==> src/rtl/rot_pkg.sv <==
// Shared types for the image rotation controller: rotation encodings,
// FSM state encoding and the default pixel width.
package rot_pkg;

    localparam int PIX_W_DEF = 8;

    typedef enum logic [1:0] {
        ROT_0   = 2'd0,
        ROT_90  = 2'd1,
        ROT_180 = 2'd2,
        ROT_270 = 2'd3
    } rot_e;

    typedef enum logic [2:0] {
        S_IDLE,
        S_LOAD,
        S_RD,
        S_WR,
        S_DONE
    } state_e;

    // Counter-clockwise by MODE quarter turns equals clockwise by (4-MODE) mod 4.
    function automatic rot_e eff_rot(input logic [1:0] mode, input logic dir);
        return dir ? rot_e'(2'd0 - mode) : rot_e'(mode);
    endfunction

endpackage

==> src/rtl/rot_ctrl_if.sv <==
// Pixel read/write request-acknowledge channels between the rotation
// controller (master) and the memory fabric (slave).
interface rot_ctrl_if #(
    parameter int PIX_W = rot_pkg::PIX_W_DEF
);
    logic             rd_req;
    logic [31:0]      rd_addr;
    logic             rd_ack;
    logic [PIX_W-1:0] rd_data;
    logic             wr_req;
    logic [31:0]      wr_addr;
    logic [PIX_W-1:0] wr_data;
    logic             wr_ack;

    modport master (
        output rd_req, rd_addr, wr_req, wr_addr, wr_data,
        input  rd_ack, rd_data, wr_ack
    );

    modport slave (
        input  rd_req, rd_addr, wr_req, wr_addr, wr_data,
        output rd_ack, rd_data, wr_ack
    );
endinterface

==> src/rtl/rot_addr_gen.sv <==
// Combinational address generator: raster-order source address and the
// rotated destination address for the pixel at (x, y).
module rot_addr_gen
    import rot_pkg::*;
(
    input  logic [31:0] src,
    input  logic [31:0] dst,
    input  logic [15:0] h,
    input  logic [15:0] w,
    input  logic [15:0] x,
    input  logic [15:0] y,
    input  rot_e        rot,
    output logic [31:0] rd_addr,
    output logic [31:0] wr_addr
);
    logic [31:0] h32, w32, x32, y32, x_rev, y_rev;

    // All arithmetic is 32-bit and wraps modulo 2^32.
    assign h32   = {16'd0, h};
    assign w32   = {16'd0, w};
    assign x32   = {16'd0, x};
    assign y32   = {16'd0, y};
    assign x_rev = w32 - x32 - 32'd1;
    assign y_rev = h32 - y32 - 32'd1;

    assign rd_addr = src + y32 * w32 + x32;

    always_comb begin
        wr_addr = dst + y32 * w32 + x32;
        case (rot)
            ROT_0:   wr_addr = dst + y32 * w32 + x32;
            ROT_90:  wr_addr = dst + x32 * h32 + y_rev;
            ROT_180: wr_addr = dst + y_rev * w32 + x_rev;
            ROT_270: wr_addr = dst + x_rev * h32 + y32;
            default: wr_addr = dst + y32 * w32 + x32;
        endcase
    end

endmodule

==> src/rtl/rot_ctrl.sv <==
// Image rotation controller: walks the source image in raster order, moving
// one pixel per read/write handshake pair to its rotated destination.
module rot_ctrl
    import rot_pkg::*;
#(
    parameter int PIX_W = PIX_W_DEF
) (
    input  logic        I_ROTCTRL_PCLK,
    input  logic        I_ROTCTRL_PRESET,
    input  logic [31:0] I_ROTCTRL_SRC_IMG,
    input  logic [31:0] I_ROTCTRL_DST_IMG,
    input  logic [15:0] I_ROTCTRL_IMG_H,
    input  logic [15:0] I_ROTCTRL_IMG_W,
    input  logic [1:0]  I_ROTCTRL_MODE,
    input  logic        I_ROTCTRL_DIR,
    input  logic        I_ROTCTRL_START,
    input  logic        I_ROTCTRL_SOFT_RESET,
    input  logic        I_ROTCTRL_INTR_MASK,
    input  logic        I_ROTCTRL_INTR_CLEAR,
    rot_ctrl_if.master  mem,
    output logic [15:0] O_ROTCTRL_NEW_H,
    output logic [15:0] O_ROTCTRL_NEW_W,
    output logic        O_ROTCTRL_BUSY,
    output logic        O_ROTCTRL_DONE,
    output logic        O_ROTCTRL_INTR
);
    state_e           state_q, state_d;
    logic             start_q, start_arm_q, start_rise;
    logic [31:0]      src_q, dst_q;
    logic [15:0]      h_q, w_q, x_q, y_q, new_h_q, new_w_q;
    rot_e             rot_q, load_rot;
    logic [PIX_W-1:0] pix_q;
    logic             done_flag_q;
    logic             rd_req, wr_req, busy, done, load_en, rd_cap, wr_adv, last_pix;
    logic [31:0]      rd_addr, wr_addr;

    // A START level already high when reset releases must fall before it can launch.
    assign start_rise = I_ROTCTRL_START & ~start_q & start_arm_q;
    assign load_rot   = eff_rot(I_ROTCTRL_MODE, I_ROTCTRL_DIR);
    assign last_pix   = (x_q == w_q - 16'd1) && (y_q == h_q - 16'd1);

    // NOTE: sequential state uses non-blocking assignments so every register samples pre-edge values.
    always_ff @(posedge I_ROTCTRL_PCLK) begin
        if (I_ROTCTRL_PRESET) state_q <= S_IDLE;
        else                  state_q <= state_d;
    end

    always_comb begin
        // NOTE: every output gets a default first so no path can infer a latch.
        state_d = state_q;
        rd_req  = 1'b0;
        wr_req  = 1'b0;
        busy    = 1'b1;
        done    = 1'b0;
        load_en = 1'b0;
        rd_cap  = 1'b0;
        wr_adv  = 1'b0;
        case (state_q)
            S_IDLE: begin
                busy = 1'b0;
                if (start_rise) state_d = S_LOAD;
            end
            S_LOAD: begin
                load_en = 1'b1;
                state_d = (I_ROTCTRL_IMG_H == 16'd0 || I_ROTCTRL_IMG_W == 16'd0) ? S_DONE : S_RD;
            end
            S_RD: begin
                rd_req = 1'b1;
                if (mem.rd_ack) begin
                    rd_cap  = 1'b1;
                    state_d = S_WR;
                end
            end
            S_WR: begin
                wr_req = 1'b1;
                if (mem.wr_ack) begin
                    wr_adv  = 1'b1;
                    state_d = last_pix ? S_DONE : S_RD;
                end
            end
            S_DONE: begin
                done    = 1'b1;
                state_d = S_IDLE;
            end
            default: state_d = S_IDLE;
        endcase
        // Abort overrides everything: requests stay up this cycle, drop next.
        if (I_ROTCTRL_SOFT_RESET) begin
            state_d = S_IDLE;
            done    = 1'b0;
            load_en = 1'b0;
            rd_cap  = 1'b0;
            wr_adv  = 1'b0;
        end
    end

    always_ff @(posedge I_ROTCTRL_PCLK) begin
        if (I_ROTCTRL_PRESET) begin
            start_q     <= 1'b0;
            start_arm_q <= 1'b0;
        end else begin
            start_q <= I_ROTCTRL_START;
            if (!I_ROTCTRL_START) start_arm_q <= 1'b1;
        end
    end

    always_ff @(posedge I_ROTCTRL_PCLK) begin
        if (I_ROTCTRL_PRESET) begin
            src_q   <= '0;
            dst_q   <= '0;
            h_q     <= '0;
            w_q     <= '0;
            rot_q   <= ROT_0;
            x_q     <= '0;
            y_q     <= '0;
            new_h_q <= '0;
            new_w_q <= '0;
            pix_q   <= '0;
        end else begin
            if (load_en) begin
                src_q   <= I_ROTCTRL_SRC_IMG;
                dst_q   <= I_ROTCTRL_DST_IMG;
                h_q     <= I_ROTCTRL_IMG_H;
                w_q     <= I_ROTCTRL_IMG_W;
                rot_q   <= load_rot;
                x_q     <= '0;
                y_q     <= '0;
                new_h_q <= (load_rot inside {ROT_90, ROT_270}) ? I_ROTCTRL_IMG_W : I_ROTCTRL_IMG_H;
                new_w_q <= (load_rot inside {ROT_90, ROT_270}) ? I_ROTCTRL_IMG_H : I_ROTCTRL_IMG_W;
            end else if (wr_adv) begin
                if (x_q == w_q - 16'd1) begin
                    x_q <= '0;
                    y_q <= y_q + 16'd1;
                end else begin
                    x_q <= x_q + 16'd1;
                end
            end
            if (rd_cap) pix_q <= mem.rd_data;
        end
    end

    // A completion in the same cycle as a clear keeps the flag set.
    always_ff @(posedge I_ROTCTRL_PCLK) begin
        if (I_ROTCTRL_PRESET)          done_flag_q <= 1'b0;
        else if (done)                 done_flag_q <= 1'b1;
        else if (I_ROTCTRL_INTR_CLEAR) done_flag_q <= 1'b0;
    end

    rot_addr_gen u_addr_gen (
        .src     (src_q),
        .dst     (dst_q),
        .h       (h_q),
        .w       (w_q),
        .x       (x_q),
        .y       (y_q),
        .rot     (rot_q),
        .rd_addr (rd_addr),
        .wr_addr (wr_addr)
    );

    assign mem.rd_req  = rd_req;
    assign mem.rd_addr = rd_req ? rd_addr : '0;
    assign mem.wr_req  = wr_req;
    assign mem.wr_addr = wr_req ? wr_addr : '0;
    assign mem.wr_data = wr_req ? pix_q : '0;

    assign O_ROTCTRL_NEW_H = new_h_q;
    assign O_ROTCTRL_NEW_W = new_w_q;
    assign O_ROTCTRL_BUSY  = busy;
    assign O_ROTCTRL_DONE  = done;
    assign O_ROTCTRL_INTR  = done_flag_q & ~I_ROTCTRL_INTR_MASK;

endmodule
==> src/flat_wrapper.sv <==
// flat-port wrapper written by rule: the top's interface ports become plain ports
module rot_ctrl_flat import rot_pkg::*;
#(
    parameter int PIX_W = PIX_W_DEF
)
  (I_ROTCTRL_PCLK, I_ROTCTRL_PRESET, I_ROTCTRL_SRC_IMG, I_ROTCTRL_DST_IMG, I_ROTCTRL_IMG_H, I_ROTCTRL_IMG_W, I_ROTCTRL_MODE, I_ROTCTRL_DIR, I_ROTCTRL_START, I_ROTCTRL_SOFT_RESET, I_ROTCTRL_INTR_MASK, I_ROTCTRL_INTR_CLEAR, O_ROTCTRL_NEW_H, O_ROTCTRL_NEW_W, O_ROTCTRL_BUSY, O_ROTCTRL_DONE, O_ROTCTRL_INTR, mem_rd_req, mem_rd_addr, mem_wr_req, mem_wr_addr, mem_wr_data, mem_rd_ack, mem_rd_data, mem_wr_ack);
  rot_ctrl_if #(.PIX_W(PIX_W)) mem_i ();
  input  logic I_ROTCTRL_PCLK;
  input  logic I_ROTCTRL_PRESET;
  input  logic [31:0] I_ROTCTRL_SRC_IMG;
  input  logic [31:0] I_ROTCTRL_DST_IMG;
  input  logic [15:0] I_ROTCTRL_IMG_H;
  input  logic [15:0] I_ROTCTRL_IMG_W;
  input  logic [1:0] I_ROTCTRL_MODE;
  input  logic I_ROTCTRL_DIR;
  input  logic I_ROTCTRL_START;
  input  logic I_ROTCTRL_SOFT_RESET;
  input  logic I_ROTCTRL_INTR_MASK;
  input  logic I_ROTCTRL_INTR_CLEAR;
  output logic [15:0] O_ROTCTRL_NEW_H;
  output logic [15:0] O_ROTCTRL_NEW_W;
  output logic O_ROTCTRL_BUSY;
  output logic O_ROTCTRL_DONE;
  output logic O_ROTCTRL_INTR;
  output wire logic [$bits(mem_i.rd_req)-1:0] mem_rd_req;
  output wire logic [$bits(mem_i.rd_addr)-1:0] mem_rd_addr;
  output wire logic [$bits(mem_i.wr_req)-1:0] mem_wr_req;
  output wire logic [$bits(mem_i.wr_addr)-1:0] mem_wr_addr;
  output wire logic [$bits(mem_i.wr_data)-1:0] mem_wr_data;
  input wire logic [$bits(mem_i.rd_ack)-1:0] mem_rd_ack;
  input wire logic [$bits(mem_i.rd_data)-1:0] mem_rd_data;
  input wire logic [$bits(mem_i.wr_ack)-1:0] mem_wr_ack;
  assign mem_rd_req = mem_i.rd_req;
  assign mem_rd_addr = mem_i.rd_addr;
  assign mem_wr_req = mem_i.wr_req;
  assign mem_wr_addr = mem_i.wr_addr;
  assign mem_wr_data = mem_i.wr_data;
  assign mem_i.rd_ack = mem_rd_ack;
  assign mem_i.rd_data = mem_rd_data;
  assign mem_i.wr_ack = mem_wr_ack;
  rot_ctrl #(.PIX_W(PIX_W)) u_core (.I_ROTCTRL_PCLK(I_ROTCTRL_PCLK), .I_ROTCTRL_PRESET(I_ROTCTRL_PRESET), .I_ROTCTRL_SRC_IMG(I_ROTCTRL_SRC_IMG), .I_ROTCTRL_DST_IMG(I_ROTCTRL_DST_IMG), .I_ROTCTRL_IMG_H(I_ROTCTRL_IMG_H), .I_ROTCTRL_IMG_W(I_ROTCTRL_IMG_W), .I_ROTCTRL_MODE(I_ROTCTRL_MODE), .I_ROTCTRL_DIR(I_ROTCTRL_DIR), .I_ROTCTRL_START(I_ROTCTRL_START), .I_ROTCTRL_SOFT_RESET(I_ROTCTRL_SOFT_RESET), .I_ROTCTRL_INTR_MASK(I_ROTCTRL_INTR_MASK), .I_ROTCTRL_INTR_CLEAR(I_ROTCTRL_INTR_CLEAR), .mem(mem_i), .O_ROTCTRL_NEW_H(O_ROTCTRL_NEW_H), .O_ROTCTRL_NEW_W(O_ROTCTRL_NEW_W), .O_ROTCTRL_BUSY(O_ROTCTRL_BUSY), .O_ROTCTRL_DONE(O_ROTCTRL_DONE), .O_ROTCTRL_INTR(O_ROTCTRL_INTR));
endmodule
==> config.mk <==
export PLATFORM = ihp-sg13g2
export DESIGN_NAME = rot_ctrl_flat
export DESIGN_NICKNAME = d
export VERILOG_FILES = /design/src/rtl/rot_pkg.sv /design/src/rtl/rot_ctrl_if.sv /design/src/rtl/rot_addr_gen.sv /design/src/rtl/rot_ctrl.sv /design/src/flat_wrapper.sv
export SDC_FILE = /design/constraint.sdc
export NUM_CORES = 2
export LEC_CHECK = 0
export CORE_UTILIZATION = 45
export CTS_BUF_LIST = sg13g2_buf_4 sg13g2_buf_8
export CTS_CLUSTER_SIZE = 8
export DETAILED_ROUTE_END_ITERATION = 6
export DONT_BUFFER_PORTS = 1
export HOLD_SLACK_MARGIN = 0.08
export PLACE_DENSITY_LB_ADDON = 0.05
export SLEW_MARGIN = 20
export SYNTH_ARGS = -nofsm -noshare
export SYNTH_HDL_FRONTEND = slang
export SYNTH_SLANG_ARGS = --single-unit
==> constraint.sdc <==
create_clock -name I_ROTCTRL_PCLK -period 8.4 [get_ports I_ROTCTRL_PCLK]
set_input_delay 0.84 -clock I_ROTCTRL_PCLK [delete_from_list [all_inputs] [get_ports I_ROTCTRL_PCLK]]
set_output_delay 0.84 -clock I_ROTCTRL_PCLK [all_outputs]
set_load 0.005 [all_outputs]
* After elaboration in Yosys (flattened, before gate mapping) *
Cells that the tools add are included.

cells by class
  add/sub/neg operators = 19
  multipliers = 4
  equality and inequality tests = 14
  mux-type cells = 29
  bitwise logic cells = 5
  reduce and logical (&&, ||, !) cells = 12

operators with widths
  kind                     count
  $add A32 B32 Y32         7
  $pmux W32 S4             1
  $add A32 B16 Y32         3
  $mul A16 B16 Y32         2
  $mul A18 B17 Y32         2
  $mux W32                 2
  $mux W16                 3
  $sub A17 B2 Y18 const B  2
  $sub A16 B16 Y17         2
  $add A16 B1 Y16 const B  2
  $eq A16 B16 Y1           2
  $logic_not A16 Y1        2
  $sub A16 B1 Y16 const B  2
  $mux W1                  15
  $mux W3                  5
  $pmux W3 S4              1
  $mux W8                  1
  $eq A2 B2 Y1 const B     3
  $eq A3 B2 Y1 const B     2
  $eq A2 B1 Y1 const B     2
  $ne A2 B2 Y1 const B     2
  $reduce_bool A2 Y1       2
  $reduce_or A2 Y1         2
  $and A1 B1 Y1            3
  12 further kinds         13

storage, ports and cells
  flip-flop bits (word level) = 176
  input port bits = 115
  output and inout bits = 109
  word-level logic and storage cells = 97

* Depth between registers and ports, before layout *
  depth after elaboration = 7
  gate-level depth with buffers = 58
  mapped depth without buffers = 39

* Cells and area by module *
From an unflattened synthesis, not the netlist that was laid out.

second synthesis, totals
  cells, all modules = 13849
  area, all modules = 145481.8 um^2

by module, submodules not included
  module        times used  cells an instance  area each (um^2)  seq. area each (um^2)
  rot_addr_gen  1           12692              127684.5          0.0
  rot_ctrl      1           1157               17797.3           8622.0

* Worst setup path before layout *
OpenSTA, ideal clock, no wires.

  kind = register to output
  from = reg u_core.x_q[1]
  to = out mem_wr_addr[30]
  arrival = 5.996 ns
  data required time = 7.560 ns
  path slack = 1.564 ns
  cell stages (with the launch flop) = 56
  buffers on the path = 17
  cells stage by stage = dfrbpq_1 > buf_16 > nand2b_2 > a221oi_1 > buf_8 > o21ai_1 > buf_2 > a21o_1 > buf_4 > a22oi_1 > buf_4 > o21ai_1 > a221oi_1 > buf_8 > nand2b_2 > buf_8 > buf_4 > and2_1 > (+20 left out) > buf_2 > a21o_1 > a21oi_1 > o21ai_1 > a221oi_1 > buf_2 > o21ai_1 > a21oi_2 > nor2b_1 > a21oi_1 > o21ai_1 > buf_2 > o21ai_1 > a21o_1 > buf_4 > mux2_1 > a221oi_1 > a21oi_1

between the ends
  cells in the longest elaborated chain, start to end = 7
  elaborated cells between the ends (all ways) = 12
  those cells by class = add/sub (8); mul (2); mux (2)

RTL lines
  what                    RTL line            text
  from (decl)             rot_ctrl.sv:30      logic [15:0] h_q, w_q, x_q, y_q, new_h_q, new_w_q;
  from (signal assigned)  rot_ctrl.sv:135     x_q <= x_q + 16'd1;
  $sub A16 B16 Y17        rot_addr_gen.sv:23  assign x_rev = w32 - x32 - 32'd1;
  $sub A17 B2 Y18         rot_addr_gen.sv:23
  $mul A18 B17 Y32        rot_addr_gen.sv:34  ROT_270: wr_addr = dst + x_rev * h32 + y32;
  $add A32 B32 Y32        rot_addr_gen.sv:34
  $add A32 B16 Y32        rot_addr_gen.sv:34
  $pmux W32 S4 (*)        rot_addr_gen.sv:30  case (rot)
  $mux W32 (*)            rot_ctrl.sv:164     assign mem.wr_addr = wr_req ? wr_addr : '0;
  to (decl)               flat_wrapper.sv:28  output wire logic [$bits(mem_i.wr_addr)-1:0] mem_wr_addr;

Mark *: on every way between the ends. The rest lies on a longest branch, timed or not.

* Worst setup path in the final report *
  from = reg u_core.x_q[3]
  to = out mem_wr_addr[31]

Same word-level chain as after synthesis.

==> results.sh <==
export IMPL_syn_area_mm2=0.141
export IMPL_crit_required_ps=7560
export IMPL_netlist_top_cells_area="xnor2_1 (19%), nand2_1 (10%), o21ai_1 (8.8%)"
export IMPL_layout_drive_gt1_share_pct=3.77
export IMPL_fmax_ghz=0.122
export IMPL_violations="fanout limit"
export IMPL_reg2reg_slack_ps=3420
export IMPL_placed_area_mm2=0.137
export IMPL_yosysMostFrequentCell="nand2_1"
export IMPL_min_delay_start="u_core.start_arm_q"
export IMPL_cp_common_cell="o21ai_1"
export IMPL_final_util_pct=45.9
export IMPL_postRouteAntennaNets=0
export IMPL_cts_buffer_depth=3
export IMPL_clk_latency_ps=410
export IMPL_leakage_nw=10900
export IMPL_vias=93177
export IMPL_min_period_over_period_pct=98.0
export IMPL_use_metal4_pct=1.50
export IMPL_grt_pass1_vias=83856
export IMPL_p_int_mw=2.35
export IMPL_syn_to_final_growth_pct=1.09
export IMPL_regArea_mm2=0.00863
export IMPL_cts_tree="built"
export IMPL_grt_max_degree=144
export IMPL_taps=0
export IMPL_syn_instance_count=13700
export IMPL_rows=147
export IMPL_whs_path_depth=2
export IMPL_ff2ff_path_depth=22
export IMPL_start_kind="register"
export IMPL_htree_num_levels=5
export IMPL_worstReg2RegStart="u_core.w_q[13]"
export IMPL_stdcell_area_mm2=0.143
export IMPL_cpMaxStageDelayCell="nor2b_1"
export IMPL_status="finished, violations left"
export IMPL_clkPwrFrac_pct=19.7
export IMPL_crit_type="register to output port"
export IMPL_use_metal2_pct=37.4
export IMPL_synth_top_area_share_pct=18.9
export IMPL_numClockSinks=176
export IMPL_drt_pass1_iter_count=5
export IMPL_drv_fanout=1
export IMPL_coreArea_mm2=0.311
export IMPL_r2r_end="u_core.y_q[15]"
export IMPL_die_h_um=595
export IMPL_synth_seq_cells=176
export IMPL_ys_seq_area_share_pct=6.11
export IMPL_synth_warnings=1
export IMPL_start_util_pct=45.4
export IMPL_gr_usage_metal3_pct=27.5
export IMPL_whs_endpoint="u_core.start_arm_q"
export IMPL_viasPerCell=6.74
export IMPL_antenna_found_initial=8
export IMPL_multi_input_area_mm2=0.116
export IMPL_power_switching_mw=1.63
export IMPL_pwr_share_comb_pct=51.4
export IMPL_nFillCells=20540
export IMPL_powerDensity_mw_per_mm2=28.0
export IMPL_die_area_mm2=0.354
export IMPL_max_slew_margin_rel_pct=61.6
export IMPL_crit_path_end_kind="output port"
export IMPL_grt_total_usage_pct=16.4
export IMPL_portBuffers=0
export IMPL_avgRoutedWirePerCell_um=34.1
export IMPL_rsz0062_at_grt="true"
export IMPL_hold_class="register to register"
export IMPL_drc_errors=0
export IMPL_hold_viol_final=0
export IMPL_switching_share_pct=40.9
export IMPL_io_pins=224
export IMPL_power_share_sequential_pct=29.0
export IMPL_synth_common_cells="nand2_1 (2,032), xnor2_1 (1,838), buf_1 (1,397)"
export IMPL_drt_iter0_markers=7788
export IMPL_max_cap_violations=0
export IMPL_grt_overflow=0
export IMPL_grt_pass1_wl_um=660000
export IMPL_finalWirelength_um=472000
export IMPL_fp_dieW_um=595
export IMPL_synth_top_area_cell="xnor2_1"
export IMPL_ys_flop_type="dfrbpq_1"
export IMPL_skew_ps=28.3
export IMPL_crit_arrival_ps=7390
export IMPL_cts_buffers=49
export IMPL_tightest_slew_ps=963
export IMPL_cts_root_buf="buf_8"
export IMPL_dp_hpwl_um=405000
export IMPL_grt_busiest_layer="Metal2"
export IMPL_slew_violations=0
export IMPL_gp_congestion=0.592
export IMPL_cp_max_fo=8
export IMPL_syn_avg_cell_area_um2=10.3
export IMPL_max_stage_delay_ps=340
export IMPL_clk_pin_slew_worst_paths_ps=40
export IMPL_vdd_drop_max_v=0.00388
export IMPL_setup_viol=0
export IMPL_min_period_ps=8230
export IMPL_nets=13917
export IMPL_synth_cell_types=42
[worst max-delay path: cells and delay by family, from the launching register on]
| kind | cells | cell delay (ps) |
|---|---|---|
| XOR/XNOR | 3 | 470 |
| flip-flops | 1 | 270 |
| buffers and inverters | 9 | 1320 |
| multiplexers | 1 | 110 |
| AND/OR/NAND/NOR | 16 | 2200 |
| AO/OA/AOI/OAI | 16 | 2620 |
[worst max-delay path by stage]
stage	end	slack [ps]	startpoint	depth (start not counted)
detailed placement	mem_wr_addr[31]	-50	u_core.w_q[2]	44
finish	mem_wr_addr[31]	170	u_core.x_q[3]	45
global placement	mem_wr_addr[31]	-60	u_core.x_q[1]	43
global route	mem_wr_addr[28]	-390	u_core.x_q[4]	49
CTS	mem_wr_addr[31]	-3	u_core.x_q[1]	51
floorplan	mem_wr_addr[30]	1560	u_core.x_q[1]	55
[timing repair]
item,in CTS,in global routing
endpoints found under the setup margin,14,15
pin swaps,99,257
setup buffers,139,299
resized for setup,91,164
hold endpoints to repair,0,0
hold buffers,0,0
[state kept, by name (all words and copies together) (netlist names)]
register                cells
u_core.y_q                 16
u_core.dst_q               32
u_core.h_q                 16
u_core.done_flag_q          1
u_core.O_ROTCTRL_NEW_H     16
u_core.rot_q                2
u_core.O_ROTCTRL_NEW_W     16
u_core.state_q              3
u_core.pix_q                8
u_core.start_q              1
u_core.w_q                 16
u_core.src_q               32
u_core.start_arm_q          1
u_core.x_q                 16
[final cells by class]
type | instances | share of cell area (%)
clock inverter | 16 | 0.0611
timing repair buffer | 1653 | 9.22
clock buffer | 49 | 0.810
inverter | 382 | 1.47
tie | 176 | 0.896
antenna | 2 | 0.00763
multi-input combinational | 11364 | 81.5
sequential | 176 | 6.05
[stage by stage]
stage	setup TNS [ps]	worst slack, ps	hold slack [ps]	power (mW)	cells
floorplan	0	1560	269	2.56	13875
global placement	-55.8	-55.8	279	3.05	13315
detailed placement	-110	-48.8	286	3.08	13315
CTS	-2.78	-2.78	294	3.90	13518
global route	-1680	-385	316	4.21	13817
finish	0	170	287	3.99	13818
[per-layer routing]
layer / wire length [um] / vias to the layer above
Metal2: 212000 / 43419
Metal3: 214000 / 4794
Metal1: - / 44801
Metal4: 43700 / 163
Metal5: 2180 / -
[cells in the final DEF, fill, tap and decap left out, types with 282 or more instances in the layout]
cell type	synthesis	routed
a21o_1	315	305
a21oi_1	1044	1014
and2_1	397	389
buf_1	1397	1345
inv_1	379	394
nand2_1	2032	2017
nand2b_1	284	282
nand3_1	360	360
nor2_1	1323	1304
nor3_1	296	284
o21ai_1	1366	1366
or2_1	293	290
xnor2_1	1838	1838
xor2_1	546	546
[logic make-up (layout without fill, tap and decap cells)]
logic type	count (synthesis)	in the layout	synth area share [%]
flip-flops	176	176	6.11
AO/OA/AOI/OAI	3198	3198	22.5
other	1	178	0.00514
AND/OR/NAND/NOR	5664	5664	33.2
buffers and inverters	2159	2100	11.9
XOR/XNOR	2384	2384	24.5
multiplexers	118	118	1.80
[power groups by stage]
stage	Clock (mW)	Sequential [mW]	Combinational, mW
after detailed placement	0	1.17	1.91
after floorplan	0	1.16	1.40
final	0.785	1.16	2.05
after CTS	0.790	1.16	1.95
after global placement	0	1.17	1.89
after global routing	0.837	1.16	2.22
Power figures use the tool's default switching activity.
